===== src/rtl/uart_pkg.sv =====
// Shared types and helpers for the FIFO-buffered UART transmitter.
package uart_pkg;

  typedef enum logic [1:0] {
    PAR_NONE = 2'b00,
    PAR_EVEN = 2'b01,
    PAR_ODD  = 2'b10
  } parity_t;

  typedef enum logic [2:0] {
    ST_IDLE,
    ST_START,
    ST_DATA,
    ST_PARITY,
    ST_STOP
  } state_t;

  localparam int DIV_MAX_W = 32;

  // A bit period shorter than two clocks cannot be timed, so 0 and 1 run as 2.
  function automatic logic [DIV_MAX_W-1:0] div_eff(input logic [DIV_MAX_W-1:0] d);
    logic [DIV_MAX_W-1:0] r;
    r = (d < DIV_MAX_W'(2)) ? DIV_MAX_W'(2) : d;
    return r;
  endfunction

  function automatic parity_t parity_decode(input logic [1:0] p);
    parity_t r;
    case (p)
      2'b01:   r = PAR_EVEN;
      2'b10:   r = PAR_ODD;
      default: r = PAR_NONE;
    endcase
    return r;
  endfunction

endpackage


===== src/rtl/uart_tx_fifo_if.sv =====
// Character write port of the UART transmitter.
// A character transfers on a rising clk edge where s_valid and s_ready are both high;
// s_data must be stable while s_valid is high, and s_ready does not depend on s_valid.
interface uart_tx_fifo_if #(
  parameter int DATA_W = 8
);
  logic              s_valid;
  logic              s_ready;
  logic [DATA_W-1:0] s_data;

  modport master (output s_valid, output s_data, input s_ready);
  modport slave  (input s_valid, input s_data, output s_ready);
endinterface


===== src/rtl/sync_fifo.sv =====
// Single-clock FIFO with registered full/empty flags and an occupancy count.
module sync_fifo #(
  parameter int WIDTH = 8,
  parameter int DEPTH = 16
) (
  input  logic                         clk,
  input  logic                         reset,
  input  logic                         wr_en,
  input  logic [WIDTH-1:0]             wr_data,
  output logic                         full,
  input  logic                         rd_en,
  output logic [WIDTH-1:0]             rd_data,
  output logic                         empty,
  output logic [$clog2(DEPTH+1)-1:0]   level
);
  localparam int AW = $clog2(DEPTH);
  localparam int PW = AW + 1;
  localparam int LW = $clog2(DEPTH + 1);

  logic [WIDTH-1:0] mem [DEPTH];
  logic [PW-1:0]    wr_ptr, rd_ptr, wr_ptr_n, rd_ptr_n;
  logic [LW-1:0]    level_n;
  logic             do_wr, do_rd;

  assign do_wr = wr_en & ~full;
  assign do_rd = rd_en & ~empty;

  // The wrap bit lets the pointer difference span 0..DEPTH without ambiguity.
  always_comb begin
    wr_ptr_n = wr_ptr + PW'(do_wr);
    rd_ptr_n = rd_ptr + PW'(do_rd);
    level_n  = LW'(wr_ptr_n - rd_ptr_n);
  end

  always_ff @(posedge clk or posedge reset) begin
    if (reset) begin
      wr_ptr <= '0;
      rd_ptr <= '0;
      level  <= '0;
      full   <= 1'b0;
      empty  <= 1'b1;
    end else begin
      wr_ptr <= wr_ptr_n;
      rd_ptr <= rd_ptr_n;
      level  <= level_n;
      full   <= (level_n == LW'(DEPTH));
      empty  <= (level_n == '0);
    end
  end

  always_ff @(posedge clk) begin
    if (do_wr) mem[wr_ptr[AW-1:0]] <= wr_data;
  end

  assign rd_data = mem[rd_ptr[AW-1:0]];

endmodule


===== src/rtl/uart_tx_fifo.sv =====
// UART transmitter with transmit FIFO, runtime divisor, character length, parity and stop bits.
module uart_tx_fifo
  import uart_pkg::*;
#(
  parameter int DATA_W = 8,
  parameter int DEPTH  = 16,
  parameter int DIV_W  = 16
) (
  input  logic                        clk,
  input  logic                        reset,
  uart_tx_fifo_if.slave               s,
  input  logic [DIV_W-1:0]            cfg_div,
  input  logic [3:0]                  cfg_bits,
  input  logic [1:0]                  cfg_parity,
  input  logic                        cfg_stop2,
  output logic                        tx,
  output logic                        busy,
  output logic                        frame_done,
  output logic [$clog2(DEPTH+1)-1:0]  fifo_level,
  output state_t                      dbg_state
);
  localparam int BW = $clog2(DATA_W + 1);

  function automatic logic [BW-1:0] bits_eff(input logic [3:0] b);
    logic [BW-1:0] r;
    if (b >= 4'd5 && 32'(b) <= DATA_W) r = BW'(b);
    else                               r = BW'(DATA_W);
    return r;
  endfunction

  state_t            state;
  logic [DIV_W-1:0]  cnt, div_sh;
  logic [BW-1:0]     bit_idx, bits_sh;
  logic              stop_idx, stop2_sh;
  parity_t           par_sh;
  logic              par_acc;
  logic [DATA_W-1:0] shreg;

  logic              fifo_full, fifo_empty, pop, bit_end, stop_last;
  logic [DATA_W-1:0] fifo_data;

  sync_fifo #(.WIDTH(DATA_W), .DEPTH(DEPTH)) u_fifo (
    .clk     (clk),
    .reset   (reset),
    .wr_en   (s.s_valid),
    .wr_data (s.s_data),
    .full    (fifo_full),
    .rd_en   (pop),
    .rd_data (fifo_data),
    .empty   (fifo_empty),
    .level   (fifo_level)
  );

  assign s.s_ready = ~fifo_full;
  assign dbg_state = state;

  assign bit_end   = (cnt == div_sh - DIV_W'(1));
  assign stop_last = (stop_idx == stop2_sh);
  // Popping on the last stop clock chains frames with no idle gap.
  assign pop = ~fifo_empty &
               ((state == ST_IDLE) | ((state == ST_STOP) & bit_end & stop_last));

  always_ff @(posedge clk or posedge reset) begin
    if (reset) begin
      state      <= ST_IDLE;
      tx         <= 1'b1;
      busy       <= 1'b0;
      frame_done <= 1'b0;
      cnt        <= '0;
      bit_idx    <= '0;
      stop_idx   <= 1'b0;
      par_acc    <= 1'b0;
      shreg      <= '0;
      div_sh     <= DIV_W'(2);
      bits_sh    <= BW'(DATA_W);
      par_sh     <= PAR_NONE;
      stop2_sh   <= 1'b0;
    end else begin
      frame_done <= 1'b0;
      if (pop) begin
        state    <= ST_START;
        tx       <= 1'b0;
        busy     <= 1'b1;
        cnt      <= '0;
        bit_idx  <= '0;
        stop_idx <= 1'b0;
        par_acc  <= 1'b0;
        shreg    <= fifo_data;
        div_sh   <= DIV_W'(div_eff(DIV_MAX_W'(cfg_div)));
        bits_sh  <= bits_eff(cfg_bits);
        par_sh   <= parity_decode(cfg_parity);
        stop2_sh <= cfg_stop2;
      end else if (state != ST_IDLE) begin
        if (!bit_end) begin
          cnt        <= cnt + DIV_W'(1);
          // Registered pulse lands on the final clock of the last stop bit.
          frame_done <= (state == ST_STOP) && stop_last && (cnt + DIV_W'(2) == div_sh);
        end else begin
          cnt <= '0;
          case (state)
            ST_START: begin
              state   <= ST_DATA;
              tx      <= shreg[0];
              par_acc <= par_acc ^ shreg[0];
              shreg   <= shreg >> 1;
            end
            ST_DATA: begin
              if (bit_idx == bits_sh - BW'(1)) begin
                if (par_sh == PAR_NONE) begin
                  state <= ST_STOP;
                  tx    <= 1'b1;
                end else begin
                  state <= ST_PARITY;
                  tx    <= (par_sh == PAR_ODD) ? ~par_acc : par_acc;
                end
              end else begin
                bit_idx <= bit_idx + BW'(1);
                tx      <= shreg[0];
                par_acc <= par_acc ^ shreg[0];
                shreg   <= shreg >> 1;
              end
            end
            ST_PARITY: begin
              state <= ST_STOP;
              tx    <= 1'b1;
            end
            ST_STOP: begin
              if (stop_last) begin
                state <= ST_IDLE;
                busy  <= 1'b0;
              end else begin
                stop_idx <= 1'b1;
              end
            end
            default: state <= ST_IDLE;
          endcase
        end
      end
    end
  end

endmodule


===== src/flat_wrapper.sv =====
// flat-port wrapper written by rule: the top's interface ports become plain ports
module uart_tx_fifo_flat import uart_pkg::*;
#(
  parameter int DATA_W = 8,
  parameter int DEPTH  = 16,
  parameter int DIV_W  = 16
)
  (clk, reset, cfg_div, cfg_bits, cfg_parity, cfg_stop2, tx, busy, frame_done, fifo_level, dbg_state, s_s_valid, s_s_data, s_s_ready);
  uart_tx_fifo_if #(.DATA_W(DATA_W)) s_i ();
  input  logic clk;
  input  logic reset;
  input  logic [DIV_W-1:0] cfg_div;
  input  logic [3:0] cfg_bits;
  input  logic [1:0] cfg_parity;
  input  logic cfg_stop2;
  output logic tx;
  output logic busy;
  output logic frame_done;
  output logic [$clog2(DEPTH+1)-1:0] fifo_level;
  output state_t dbg_state;
  input wire logic [$bits(s_i.s_valid)-1:0] s_s_valid;
  input wire logic [$bits(s_i.s_data)-1:0] s_s_data;
  output wire logic [$bits(s_i.s_ready)-1:0] s_s_ready;
  assign s_i.s_valid = s_s_valid;
  assign s_i.s_data = s_s_data;
  assign s_s_ready = s_i.s_ready;
  uart_tx_fifo #(.DATA_W(DATA_W), .DEPTH(DEPTH), .DIV_W(DIV_W)) u_core (.clk(clk), .reset(reset), .s(s_i), .cfg_div(cfg_div), .cfg_bits(cfg_bits), .cfg_parity(cfg_parity), .cfg_stop2(cfg_stop2), .tx(tx), .busy(busy), .frame_done(frame_done), .fifo_level(fifo_level), .dbg_state(dbg_state));
endmodule

===== config.mk =====
export PLATFORM = asap7
export DESIGN_NAME = uart_tx_fifo_flat
export DESIGN_NICKNAME = d
export VERILOG_FILES = /design/src/rtl/uart_pkg.sv /design/src/rtl/uart_tx_fifo_if.sv /design/src/rtl/sync_fifo.sv /design/src/rtl/uart_tx_fifo.sv /design/src/flat_wrapper.sv
export SDC_FILE = /design/constraint.sdc
export NUM_CORES = 1
export LEC_CHECK = 0
export BUFFER_PORTS_ARGS = -buffer_cell BUFx4_ASAP7_75t_R
export CAP_MARGIN = 20
export CORE_ASPECT_RATIO = 1.25
export CORE_MARGIN = 2.5
export CORE_UTILIZATION = 56
export CORNER = TC
export DETAILED_ROUTE_END_ITERATION = 10
export PLACE_DENSITY = 0.86
export SETUP_SLACK_MARGIN = 15.0
export SYNTH_ARGS = -nofsm -noshare
export SYNTH_HDL_FRONTEND = slang
export SYNTH_HIERARCHICAL = 1
export SYNTH_MINIMUM_KEEP_SIZE = 0
export SYNTH_SLANG_ARGS = --single-unit

===== constraint.sdc =====
# times in ps, capacitances in fF
create_clock -name clk -period 688 [get_ports clk]
set_clock_uncertainty 10 [all_clocks]
set_input_delay 103.2 -clock clk [delete_from_list [all_inputs] [get_ports clk]]
set_output_delay 103.2 -clock clk [all_outputs]
set_load 1 [all_outputs]

# Word-level counts from Yosys, hierarchy flattened
# Memory sizes are Yosys's and may differ from the RTL's.
# Cells that the tools add are included.
[op_classes]
n_addsub = 8
reduce_logical = 20
order_cmp = 3
eq_ne = 17
bitwise_logic = 10
muxes = 50
[ops]
columns = ["op", "n"]
rows = [
  ["$mux W16", 4],
  ["$eq A16 B16 Y1", 2],
  ["$mux W8", 4],
  ["$mux W1", 25],
  ["$mux W4", 6],
  ["$reduce_and A4 Y1", 5],
  ["$mux W3", 6],
  ["$add A16 B1 Y16 const B", 1],
  ["$add A16 B2 Y16 const B", 1],
  ["$lt A16 B2 Y1 const B", 1],
  ["$pmux W8 S2", 1],
  ["$sub A16 B1 Y16 const B", 1],
  ["$pmux W3 S4", 1],
  ["$add A5 B1 Y5", 2],
  ["$reduce_bool A2 Y1", 5],
  ["$eq A3 B2 Y1 const B", 2],
  ["$ne A3 B2 Y1 const B", 2],
  ["$reduce_bool A3 Y1", 2],
  ["$and A1 B1 Y1", 5],
  ["$eq A5 B5 Y1 const B", 1],
  ["$logic_not A5 Y1", 1],
  ["$sub A5 B5 Y5", 1],
  ["$add A4 B1 Y4 const B", 1],
  ["$eq A2 B2 Y1 const B", 2],
  ["other kinds (21)", 26],
]
[word_totals]
elab_cells = 127
output_inout_bits = 12
input_bits = 34
ramBits = 128
regBits = 76
n_memories = 1
[mem_list]
columns = ["memory", "depth", "width", "read_ports", "rd_clocked_by_memory_dff", "wr", "line_no", "text"]
rows = [
  ["u_core.u_fifo.mem", 16, 8, 1, 0, 1, "sync_fifo.sv:20", "logic [WIDTH-1:0] mem [DEPTH];"],
]

# Logic depth before layout (Yosys ltp)
# Gate-level depths: netlist of the first run.
[depth]
word_depth = 10
mapped_depth = 20
depth_no_buf = 18

# Modules after synthesis
# The synthesis of the first run kept the hierarchy.
[by_module_without_submodules]
columns = ["mod", "area_per_inst_um2", "cells_per_inst", "seq_area_each_um2", "instances"]
rows = [
  ["sync_fifo", 101.958, 803, 43.769, 1],
  ["uart_tx_fifo", 61.134, 448, 22.366, 1],
]

# Least setup slack after synthesis of the first run
# No wires, ideal clock.
[synth_timing]
kind = "reg-to-reg"
start = "register u_core.div_sh[0]"
end = "register u_core.u_fifo.empty"
setup_slack_ps = -2.6
arrival_time_ps = 660.8
path_buffers = 1
setup_ps = 19.8
stages_incl_launch_ff = 20
path_cell_list = "DFFASRHQNx1 > AND3x1 > AND3x1 > XNOR2x2 > OR5x1 > OR4x1 > AO21x1 > INVx1 > BUFx2 > AND2x2 > XNOR2x2 > AND2x2 > FAx1 > INVx1 > FAx1 > INVx1 > AOI21x1 > OA21x2 > OA211x2 > AND3x2"
[synth_via]
elab_chain_cells = 10
[synth_lines]
columns = ["element", "line_no", "text"]
rows = [
  ["start: declaration", "uart_tx_fifo.sv:32", "logic [DIV_W-1:0] cnt, div_sh;"],
  ["start signal: assignment", "uart_tx_fifo.sv:89", "div_sh <= DIV_W'(div_eff(DIV_MAX_W'(cfg_div)));"],
  ["$sub A16 B1 Y16", "uart_tx_fifo.sv:57", "assign bit_end = (cnt == div_sh - DIV_W'(1));"],
  ["$eq A16 B16 Y1", "uart_tx_fifo.sv:57", ""],
  ["$and A1 B1 Y1 (2 in a row)", "uart_tx_fifo.sv:61", "((state == ST_IDLE) | ((state == ST_STOP) & bit_end & stop_last));"],
  ["$or A1 B1 Y1", "uart_tx_fifo.sv:61", ""],
  ["$and A1 B1 Y1", "uart_tx_fifo.sv:60", "assign pop = ~fifo_empty &"],
  ["named net u_core.pop", "uart_tx_fifo.sv:39", "logic fifo_full, fifo_empty, pop, bit_end, stop_last;"],
  ["$and A1 B1 Y1", "sync_fifo.sv:26", "assign do_rd = rd_en & ~empty;"],
  ["$add A5 B1 Y5", "sync_fifo.sv:31", "rd_ptr_n = rd_ptr + PW'(do_rd);"],
  ["named net u_core.u_fifo.rd_ptr_n[0]", "sync_fifo.sv:21", "logic [PW-1:0] wr_ptr, rd_ptr, wr_ptr_n, rd_ptr_n;"],
  ["$sub A5 B5 Y5", "sync_fifo.sv:32", "level_n = LW'(wr_ptr_n - rd_ptr_n);"],
  ["$logic_not A5 Y1", "sync_fifo.sv:47", "empty <= (level_n == '0);"],
  ["end signal: assignment", "sync_fifo.sv:47", ""],
  ["end: declaration", "sync_fifo.sv:13", "output logic empty,"],
]
# The timed path passes the listed nets, and every way through them passes these cells.
# A chain may end at the register's enable or synchronous reset.

# Final worst setup path of the first run
[layout_timing]
start = "register u_core.div_sh[6]"
end = "register u_core.u_fifo.empty"
[layout_via]
elab_chain_cells = 10
[layout_lines]
columns = ["element", "line_no"]
rows = [
  ["$sub A16 B1 Y16", "uart_tx_fifo.sv:57"],
  ["$eq A16 B16 Y1", "uart_tx_fifo.sv:57"],
  ["$and A1 B1 Y1 (2 in a row)", "uart_tx_fifo.sv:61"],
  ["$or A1 B1 Y1", "uart_tx_fifo.sv:61"],
  ["$and A1 B1 Y1", "uart_tx_fifo.sv:60"],
  ["$and A1 B1 Y1", "sync_fifo.sv:26"],
  ["$add A5 B1 Y5", "sync_fifo.sv:31"],
  ["named net u_core.u_fifo.rd_ptr_n[0]", "sync_fifo.sv:21"],
  ["$sub A5 B5 Y5", "sync_fifo.sv:32"],
  ["$logic_not A5 Y1", "sync_fifo.sv:47"],
]
# The timed path passes the listed nets, and every way through them passes these cells.

==> results.cfg, run 1 <==
[status]
status = finished, final reports clean

[worst_setup_path]
required_ps = 755
worstPathArrival_ps = 725
critPathLaunchType = flip-flop
cp_max_fo = 6
crit_type = reg -> reg
endpoint_kind = flip-flop

[placed_design]
place_hpwl_um = 2192
port_buffers = 45
routabilityCongestion = 0.5887

[synthesis]
ys_seq_area_frac = 0.4055
synthXorXnorAreaFrac = 0.04944
synth.top_cells.by_count = NAND2x1, AO21x1, DFFHQNx1
synthTopCellsByArea = DFFHQNx1, DFFASRHQNx1, NAND2x1
synthArstFlopShare = 0.3725
ys_ff_latch = 204
synth_cell_types = 45
synthSimpleGateAreaFrac = 0.2472
synth_most_common_cell = NAND2x1
synth_top_area_share = 0.2289
synthFlopType = DFFHQNx1
synth_cells = 1251
synth_fa_ha_area_frac = 0.003308
synth_area_sq_um = 163.1
synth_top_area_cell = DFFHQNx1
synth_compound_area_frac = 0.2175
synth_comb_area_leader = simple AND/OR/NAND/NOR gates
synth_warnings = 34
avgSynthCellArea_sq_um = 0.1304

[sta]
slew_headroom = 0.4323
slew_viol_final = 0
min_period_over_period = 0.9563
timing.fmax_mhz = 1520
finalCriticalPeriod_ps = 657.9
rsz0062_at_grt = false
tns_ps = 0
tightestPinTransition_ps = 181.7
setup_viol = 0
hold_violations = 0

[clocking]
cts_buffer_depth = 3
cts_tree = done
htreeDepth = 1
root_buffer = BUFx4
insertion_delay_ps = 98
postCtsHoldBufs = 0
path_clk_slew_ps = 16
clock_sinks = 204
numCtsBuffers = 25

[die]
core.rowCount = 69
dieHeight_um = 24.08
die_x_um = 20.26
io_pins = 46
core_area_sq_um = 282.7
dieArea_sq_um = 487.9
start_util = 0.5769

[power]
ir_worst_vdd_uv = 3149
power_density_mw_per_mm2 = 12050
leakagePower_nw = 133.5

[cells_and_area]
fin_util = 0.6262
drive_above_1_share = 0.2830
syn2layout_area_growth_pct = 8.538
diodes = 0
nets = 1377
fillers = 1423

[grt]
track_usage = 0.07476
grt_pass1_wl_um = 4948
grt_pass1_vias = 9890
overflow = 0
grt_start_max_net_pins = 59

[detailed_routing]
drt_wl_total_um = 3139
vias = 11055
viasPerCell = 7.395
first_iter_violations = 310
ant_nets = 0
drc = 0
drt_first_pass_iters = 4
wire_per_inst_um = 2.100

[flow_run]
maxCapViolations = 0

[hold_path]
min_path_type = in -> reg
-- state kept, by name (all words and copies together) (netlist names) --
register,cells
u_core/bit_idx,4
u_core/bits_sh,4
u_core/busy,1
u_core/cnt,16
u_core/dbg_state,3
u_core/div_sh,16
u_core/frame_done,1
u_core/par_acc,1
u_core/par_sh,2
u_core/shreg,8
u_core/stop2_sh,1
u_core/stop_idx,1
u_core/tx,1
u_core/u_fifo/empty,1
u_core/u_fifo/full,1
u_core/u_fifo/level,5
u_core/u_fifo/mem,128
u_core/u_fifo/rd_ptr,5
u_core/u_fifo/wr_ptr,5
-- where the power goes --
part	total [W]	internal, W	switching, W
Sequential	0.000772	0.000620	0.000152
Clock	0.000296	0.000170	0.000126
Combinational	0.00107	0.000567	0.000498
Total	0.00213	0.00136	0.000776
-- worst max-delay path, stage by stage (launching register included) --
cell and delay [ps]:
DFFASRHQNx1 76, AND4x2 57, AND4x1 37, XNOR2x2 38
OR5x1 38, OR4x1 39, AO21x2 28, INVx2 15
AND2x2 31, XNOR2x2 41, AND2x2 25, FAx1 26
INVx2 23, FAx1 28, INVx1 19, AOI21x1 20
OA21x2 29, OA211x2 28, AND3x2 28
-- cells by family after synthesis --
logic type	after synthesis
AND/OR/NAND/NOR	436
buffers and inverters	210
adder cells (fa/ha/maj)	3
XOR/XNOR	50
AO/OA/AOI/OAI	346
other	2
flip-flops	204
-- timing repair --
item / in CTS / in global routing
setup endpoints to repair: 0 / 2
endpoints found under the hold margin: 0 / 0
gates resized for setup: 0 / 1
setup buffers: 0 / 5
-- stage by stage --
stage	hold slack, ps	cell area (sq um)	setup WS (ps)	cells	total power (W)
floorplan	45.07	166.5	21.04	1325	0.001725
global placement	48.86	170.1	31.31	1447	0.001816
detailed placement	47.70	170.1	23.19	1447	0.001828
CTS	22.93	176.6	20.89	1490	0.002121
global route	21.06	177.0	13.33	1495	0.002202
finish	25.89	177.0	30.07	1495	0.002133
-- path summary, 6_finish.rpt --
kind,cells past startpoint,to,start,slack (ps)
max,18,u_core/u_fifo/empty$_DFF_PP1_,u_core/div_sh[6]$_DFFE_PP0P_,30
min,3,u_core/par_sh[0]$_DFFE_PP0P_,cfg_parity[1],26
max reg2reg,18,u_core/u_fifo/empty$_DFF_PP1_,u_core/div_sh[6]$_DFFE_PP0P_,30
min reg2reg,1,u_core/tx$_DFFE_PP1P_,u_core/tx$_DFFE_PP1P_,48
max in group asynchronous,3,u_core/bit_idx[1]$_DFFE_PP0P_,reset,516
min in group asynchronous,2,u_core/u_fifo/level[4]$_DFF_PP0_,reset,38
-- routing by layer --
| metal | vias up | global-route usage | wire length [um] |
|---|---|---|---|
| M1 | 4327 | - | - |
| M2 | 6022 | 0.1622 | 1108 |
| M3 | 635 | 0.1671 | 1670 |
| M4 | 71 | 0.01264 | 264 |
| M5 | 0 | 0.01651 | 95 |
| M6 | 0 | 0 | 0 |
| M7 | - | 0 | 0 |
-- layout make-up --
class	count	area, sq um	share of cell area
clock buffers	38	6.080	0.03435
clock inverters	5	0.3353	0.001894
inverters	126	5.555	0.03138
multi-input cells	835	84.52	0.4775
flip-flops and latches	204	66.13	0.3736
well taps	138	4.024	0.02273
tie cells	76	3.324	0.01878
repair buffers	73	7.042	0.03978
-- cell usage in the layout (no fill, tap or decap), types with 3 or more instances in the layout --
cell type and n:
XOR2x2 17, DFFHQNx1 128, OA211x2 62, TIEHIx1 76, OR2x2 21, NOR3x1 5
AND4x2 4, AND2x2 21, AOI21x1 8, XNOR2x2 30, AND4x1 13, OR5x1 8
BUFx4 48, AND5x1 4, INVx2 3, BUFx8 26, INVx1 125, AO32x1 8
AND3x2 3, DFFASRHQNx1 76, AO221x1 4, BUFx3 28, OR3x1 52, AND3x1 65
NOR2x1 68, XNOR2x1 3, AO21x1 135, OA21x2 98, OAI21x1 21, OR4x1 12
BUFx10 4, BUFx2 4, NAND2x1 149, NAND3x1 6
(Power assumes the default switching activity.)
==> inputs of run 2 (changes only) <==
Settings changed: BUFFER_PORTS_ARGS -buffer_cell BUFx4_ASAP7_75t_R to unset, CORE_UTILIZATION 56 to 58, DONT_BUFFER_PORTS set to 1, PLACE_DENSITY 0.86 to 0.87.
==> run 2 against run 1 <==
- wire length grew 9.4%
- non-clock buffer count rose by 3
- fmax decreased by 0.34%
- total power shrank 0.87%
- largest power group unchanged
==> results.cfg, run 2 (synthesized netlist as in run 1, its figures left out) <==
[detailed_routing]
drt_wl_total_um = 3435
wire_per_inst_um = 2.295
ant_nets = 0
drt_first_pass_iters = 4
first_iter_violations = 248
viasPerCell = 7.606
vias = 11386
drc = 0

[die]
core_area_sq_um = 274.6
die_x_um = 20.00
dieHeight_um = 23.75
core.rowCount = 68
start_util = 0.5939
dieArea_sq_um = 474.9
io_pins = 46

[placed_design]
place_hpwl_um = 2219
place_area_sq_um = 165.4
routabilityCongestion = 0.5795
port_buffers = 0
dp_cells = 1397
pre_cts_slack_ps = 3.377

[cells_and_area]
largest_reg_flops = 128
postLayoutCellArea_sq_um = 175.8
final_cell_mix = NAND2x1, AO21x1, DFFHQNx1
syn2layout_area_growth_pct = 7.777
nets = 1380
diodes = 0
fin_cells = 1497
drive_above_1_share = 0.2866
layout.cells.most_common = NAND2x1

[grt]
track_usage = 0.07972
grt_start_max_net_pins = 105
grt_pass1_vias = 9954
overflow = 0
grt_pass1_wl_um = 5067

[worst_setup_path]
cp_max_fo = 8
crit_type = reg -> reg
crit_chain = AND4x2 > AND4x1 > XNOR2x2 > OR5x1 > OR4x1 > AO21x2 > INVx2 > AND2x4 > XNOR2x2 > AND2x2 > FAx1 > INVx1 > FAx1 > INVx1 > AOI21x1 > OA21x2 > OA211x2 > AND3x2
cpPeakStageDelay_ps = 78
worstPathArrival_ps = 725
cpMaxStageDelayCell = DFFASRHQNx1
required_ps = 753
critPathLaunchType = flip-flop
endpoint_kind = flip-flop

[sta]
rsz0062_at_grt = false
tightestPinTransition_ps = 232.8
hold_violations = 0
slew_headroom = 0.2725
finalCriticalPeriod_ps = 660.2
setup_viol = 0
min_period_over_period = 0.9596
timing.fmax_mhz = 1515
tns_ps = 0
worst_slack_ps = 27.81
slew_viol_final = 0

[power]
power.total_w = 0.002114
ir_worst_vdd_uv = 5068
leakagePower_nw = 131.0
power_density_mw_per_mm2 = 12030

[flow_run]
maxCapViolations = 0

[clocking]
clock_sinks = 204
cts_buffer_depth = 3
insertion_delay_ps = 99
path_clk_slew_ps = 15
cts_tree = done
htreeDepth = 1
root_buffer = BUFx4
numCtsBuffers = 25

[hold_path]
min_path_type = in -> reg

[status]
status = finished, final reports clean
run 2: area by class of cell:
cell class / instances / area, sq um
Fill cell: 1348 / 98.85
Multi-Input combinational cell: 835 / 84.59
Clock inverter: 5 / 0.3937
Inverter: 126 / 5.540
Sequential cell: 204 / 66.13
Tap cell: 136 / 3.966
Timing Repair Buffer: 76 / 6.124
Tie cell: 76 / 3.324
Clock buffer: 39 / 5.701
run 2: through the flow:
stage | utilization | hold WS, ps
2_1_floorplan | - | 45.07
3_3_place_gp | 0.6021 | 48.42
3_5_place_dp | 0.6021 | 49.98
4_1_cts | 0.6314 | 0.03443
5_1_grt | 0.6401 | 0.2052
6_report | 0.6401 | 4.516
run 2: power breakdown:
group | switching (W) | internal, W
combinational | 0.000507 | 0.000563
sequential | 0.000142 | 0.000620
clock | 0.000127 | 0.000155
total | 0.000775 | 0.00134
run 2: final timing paths:
| check | start | endpoint | slack (ps) | depth (start not counted) |
|---|---|---|---|---|
| setup / recovery | u_core/div_sh[8]$_DFFE_PP0P_ | u_core/u_fifo/empty$_DFF_PP1_ | 28 | 18 |
| hold / removal | s_s_data[0] | u_core/u_fifo/mem[12][0]$_DFFE_PP_ | 5 | 1 |
| setup reg to reg | u_core/div_sh[8]$_DFFE_PP0P_ | u_core/u_fifo/empty$_DFF_PP1_ | 28 | 18 |
| hold reg to reg | u_core/tx$_DFFE_PP1P_ | u_core/tx$_DFFE_PP1P_ | 49 | 1 |
| max in group asynchronous | reset | u_core/cnt[11]$_DFFE_PP0P_ | 536 | 2 |
| min in group asynchronous | reset | u_core/u_fifo/level[4]$_DFF_PP0_ | 10 | 1 |
run 2: worst max-delay path: cells and delay by family (launching register included):
kind,cells,cell delay [ps]
buffers and inverters,3,65
and+or+nand+nor,7,246
adders and majority gates,2,49
DFF,1,78
xor gates and xnor gates,2,77
AOI/OAI and AO/OA,4,107
run 2: timing repair:
item                                    CTS  global route
pin swaps                                 1             1
endpoints found under the setup margin    2             3
endpoints found under the hold margin    30            46
setup buffers                             4             8
hold buffers                             22            22
gates resized for setup                   0             2
run 2: per-layer routing:
metal | wire [um] | GRT usage | part of all wire
M6 | 0 | 0 | 0
M3 | 1879 | 0.1847 | 0.55
M4 | 371 | 0.01749 | 0.11
M5 | 114 | 0.01975 | 0.033
M7 | 0 | 0 | 0
M2 | 1069 | 0.1599 | 0.31
==> inputs of run 3 (changes only) <==
Settings changed: CORE_UTILIZATION 58 to 45, PLACE_DENSITY 0.87 to 0.72.
==> run 3 against run 2 <==
- final area fell by 0.11%
- sequential share of layout area hardly changed
- critical path type unchanged
- clock-buffer cell count down 5
- fmax barely moved
- via count down 1.2%
- setup slack got worse by 0.060 ps
- largest power group unchanged
- first-iteration DRC count rose by 18%
- clock power down 8.9%
- global-route usage fell by 1.0 points
- sequential power shrank 0.5%
- combinational power barely moved
==> results.cfg, run 3 (synthesized netlist as in run 1, its figures left out) <==
[status]
status = finished, final reports clean

[clocking]
cts_buffer_depth = 3
numCtsBuffers = 25
path_clk_slew_ps = 15
clock_sinks = 204
cts_tree = done
htreeDepth = 1
root_buffer = BUFx4
insertion_delay_ps = 99
cts_resized = 0

[detailed_routing]
wire_per_inst_um = 2.338
vias = 11248
ant_nets = 0
drc = 0
first_iter_violations = 292
drt_wl_total_um = 3538
viasPerCell = 7.434
drt_first_pass_iters = 4

[sta]
timing.fmax_mhz = 1515
finalCriticalPeriod_ps = 660.2
slew_viol_final = 0
setup_viol = 0
hold_violations = 0
tns_ps = 0
rsz0062_at_grt = false
tightestPinTransition_ps = 245.3
worst_slack_ps = 27.75
slew_headroom = 0.2333
min_period_over_period = 0.9597

[placed_design]
pre_cts_slack_ps = 22.60
place_hpwl_um = 2250
dp_cells = 1422
routabilityCongestion = 0.5511
port_buffers = 0

[power]
ir_worst_vdd_uv = 3188
leakagePower_nw = 130.1
power_density_mw_per_mm2 = 11890

[die]
start_util = 0.4567
dieHeight_um = 26.28
dieArea_sq_um = 579.0
io_pins = 46
core.rowCount = 78
die_x_um = 22.03
core_area_sq_um = 357.1

[worst_setup_path]
endpoint_kind = flip-flop
worstPathArrival_ps = 726
required_ps = 754
crit_chain = BUFx3 > AND4x1 > AND4x2 > NOR3x1 > OR5x1 > OR4x1 > AO21x2 > INVx2 > AND2x2 > XNOR2x2 > AND2x2 > FAx1 > INVx1 > FAx1 > INVx1 > AOI21x1 > OA21x2 > OA211x2 > AND3x2
crit_type = reg -> reg
cpPeakStageDelay_ps = 70
critPathLaunchType = flip-flop
cp_max_fo = 5
cpMaxStageDelayCell = DFFASRHQNx1

[cells_and_area]
nets = 1382
layout.cells.most_common = NAND2x1
fillers = 1792
fin_cells = 1513
diodes = 0
drive_above_1_share = 0.2830
syn2layout_area_growth_pct = 7.661
fin_util = 0.4917
final_cell_mix = NAND2x1, AO21x1, DFFHQNx1
largest_reg_flops = 128

[grt]
grt_pass1_wl_um = 5318
track_usage = 0.06967
grt_start_max_net_pins = 102
overflow = 0
grt_pass1_vias = 10032

[flow_run]
maxCapViolations = 0

[hold_path]
min_path_type = in -> reg
-- run 3: cell count changes in the layout (fill, tap and decap cells not counted), sizes merged --
cell / previous run / this run
BUF: 115 / 112
INV: 131 / 130
-- run 3: critical path: cells and delay by family, from the launching register on --
kind                       cells  cell delay [ps]
buffers and inverters          4               87
adders and majority gates      2               51
AOI/OAI and AO/OA              4              108
DFF                            1               70
and+or+nand+nor                8              267
xor gates and xnor gates       1               42
-- run 3: worst paths after layout --
check	startpoint	end	cells past startpoint	slack [ps]
worst max-delay path	u_core/div_sh[6]$_DFFE_PP0P_	u_core/u_fifo/empty$_DFF_PP1_	19	28
worst min-delay path	s_s_data[6]	u_core/u_fifo/mem[14][6]$_DFFE_PP_	1	8
worst max register to register	u_core/div_sh[6]$_DFFE_PP0P_	u_core/u_fifo/empty$_DFF_PP1_	19	28
worst min register to register	u_core/par_acc$_DFFE_PP0P_	u_core/par_acc$_DFFE_PP0P_	1	50
max in group asynchronous	reset	u_core/bits_sh[0]$_DFFE_PP0P_	2	534
min in group asynchronous	reset	u_core/par_sh[0]$_DFFE_PP0P_	1	9
-- run 3: metal layers --
metal / up-vias / global-route usage / routed length, um
M1: 4331 / - / -
M2: 6315 / 0.1487 / 1239
M3: 535 / 0.1582 / 1922
M4: 67 / 0.01437 / 291
M5: 0 / 0.01243 / 85
M6: 0 / 0 / 0
M7: - / 0 / 0
-- run 3: report_power, final --
group | internal (W) | switching [W] | total (W)
Combinational | 0.000563 | 0.000510 | 0.00107
Sequential | 0.000620 | 0.000137 | 0.000758
Clock | 0.000135 | 0.000122 | 0.000257
Total | 0.00132 | 0.000770 | 0.00209
-- run 3: per-stage QoR --
stage | hold WS (ps) | power (W) | area [sq um]
finish | 7.677 | 0.002088 | 175.6
CTS | 0.04599 | 0.002071 | 173.8
global route | -0.1178 | 0.002160 | 175.6
floorplan | 45.07 | 0.001725 | 166.5
detailed placement | 50.29 | 0.001811 | 166.3
global placement | 47.77 | 0.001802 | 166.3
-- run 3: area by class of cell --
class | instances | area, sq um | area share
clock buffers | 34 | 4.972 | 0.02832
clock inverters | 4 | 0.2624 | 0.001495
inverters | 126 | 5.540 | 0.03155
multi-input cells | 835 | 84.52 | 0.4814
flip-flops and latches | 204 | 66.13 | 0.3767
well taps | 156 | 4.549 | 0.02591
tie cells | 76 | 3.324 | 0.01893
repair buffers | 78 | 6.284 | 0.03579
-- run 3: repair_timing --
action | 4_1_cts | 5_1_grt
hold buffers | 31 | 10
setup endpoints to repair | 0 | 2
setup buffers | 0 | 12
endpoints found under the hold margin | 50 | 41
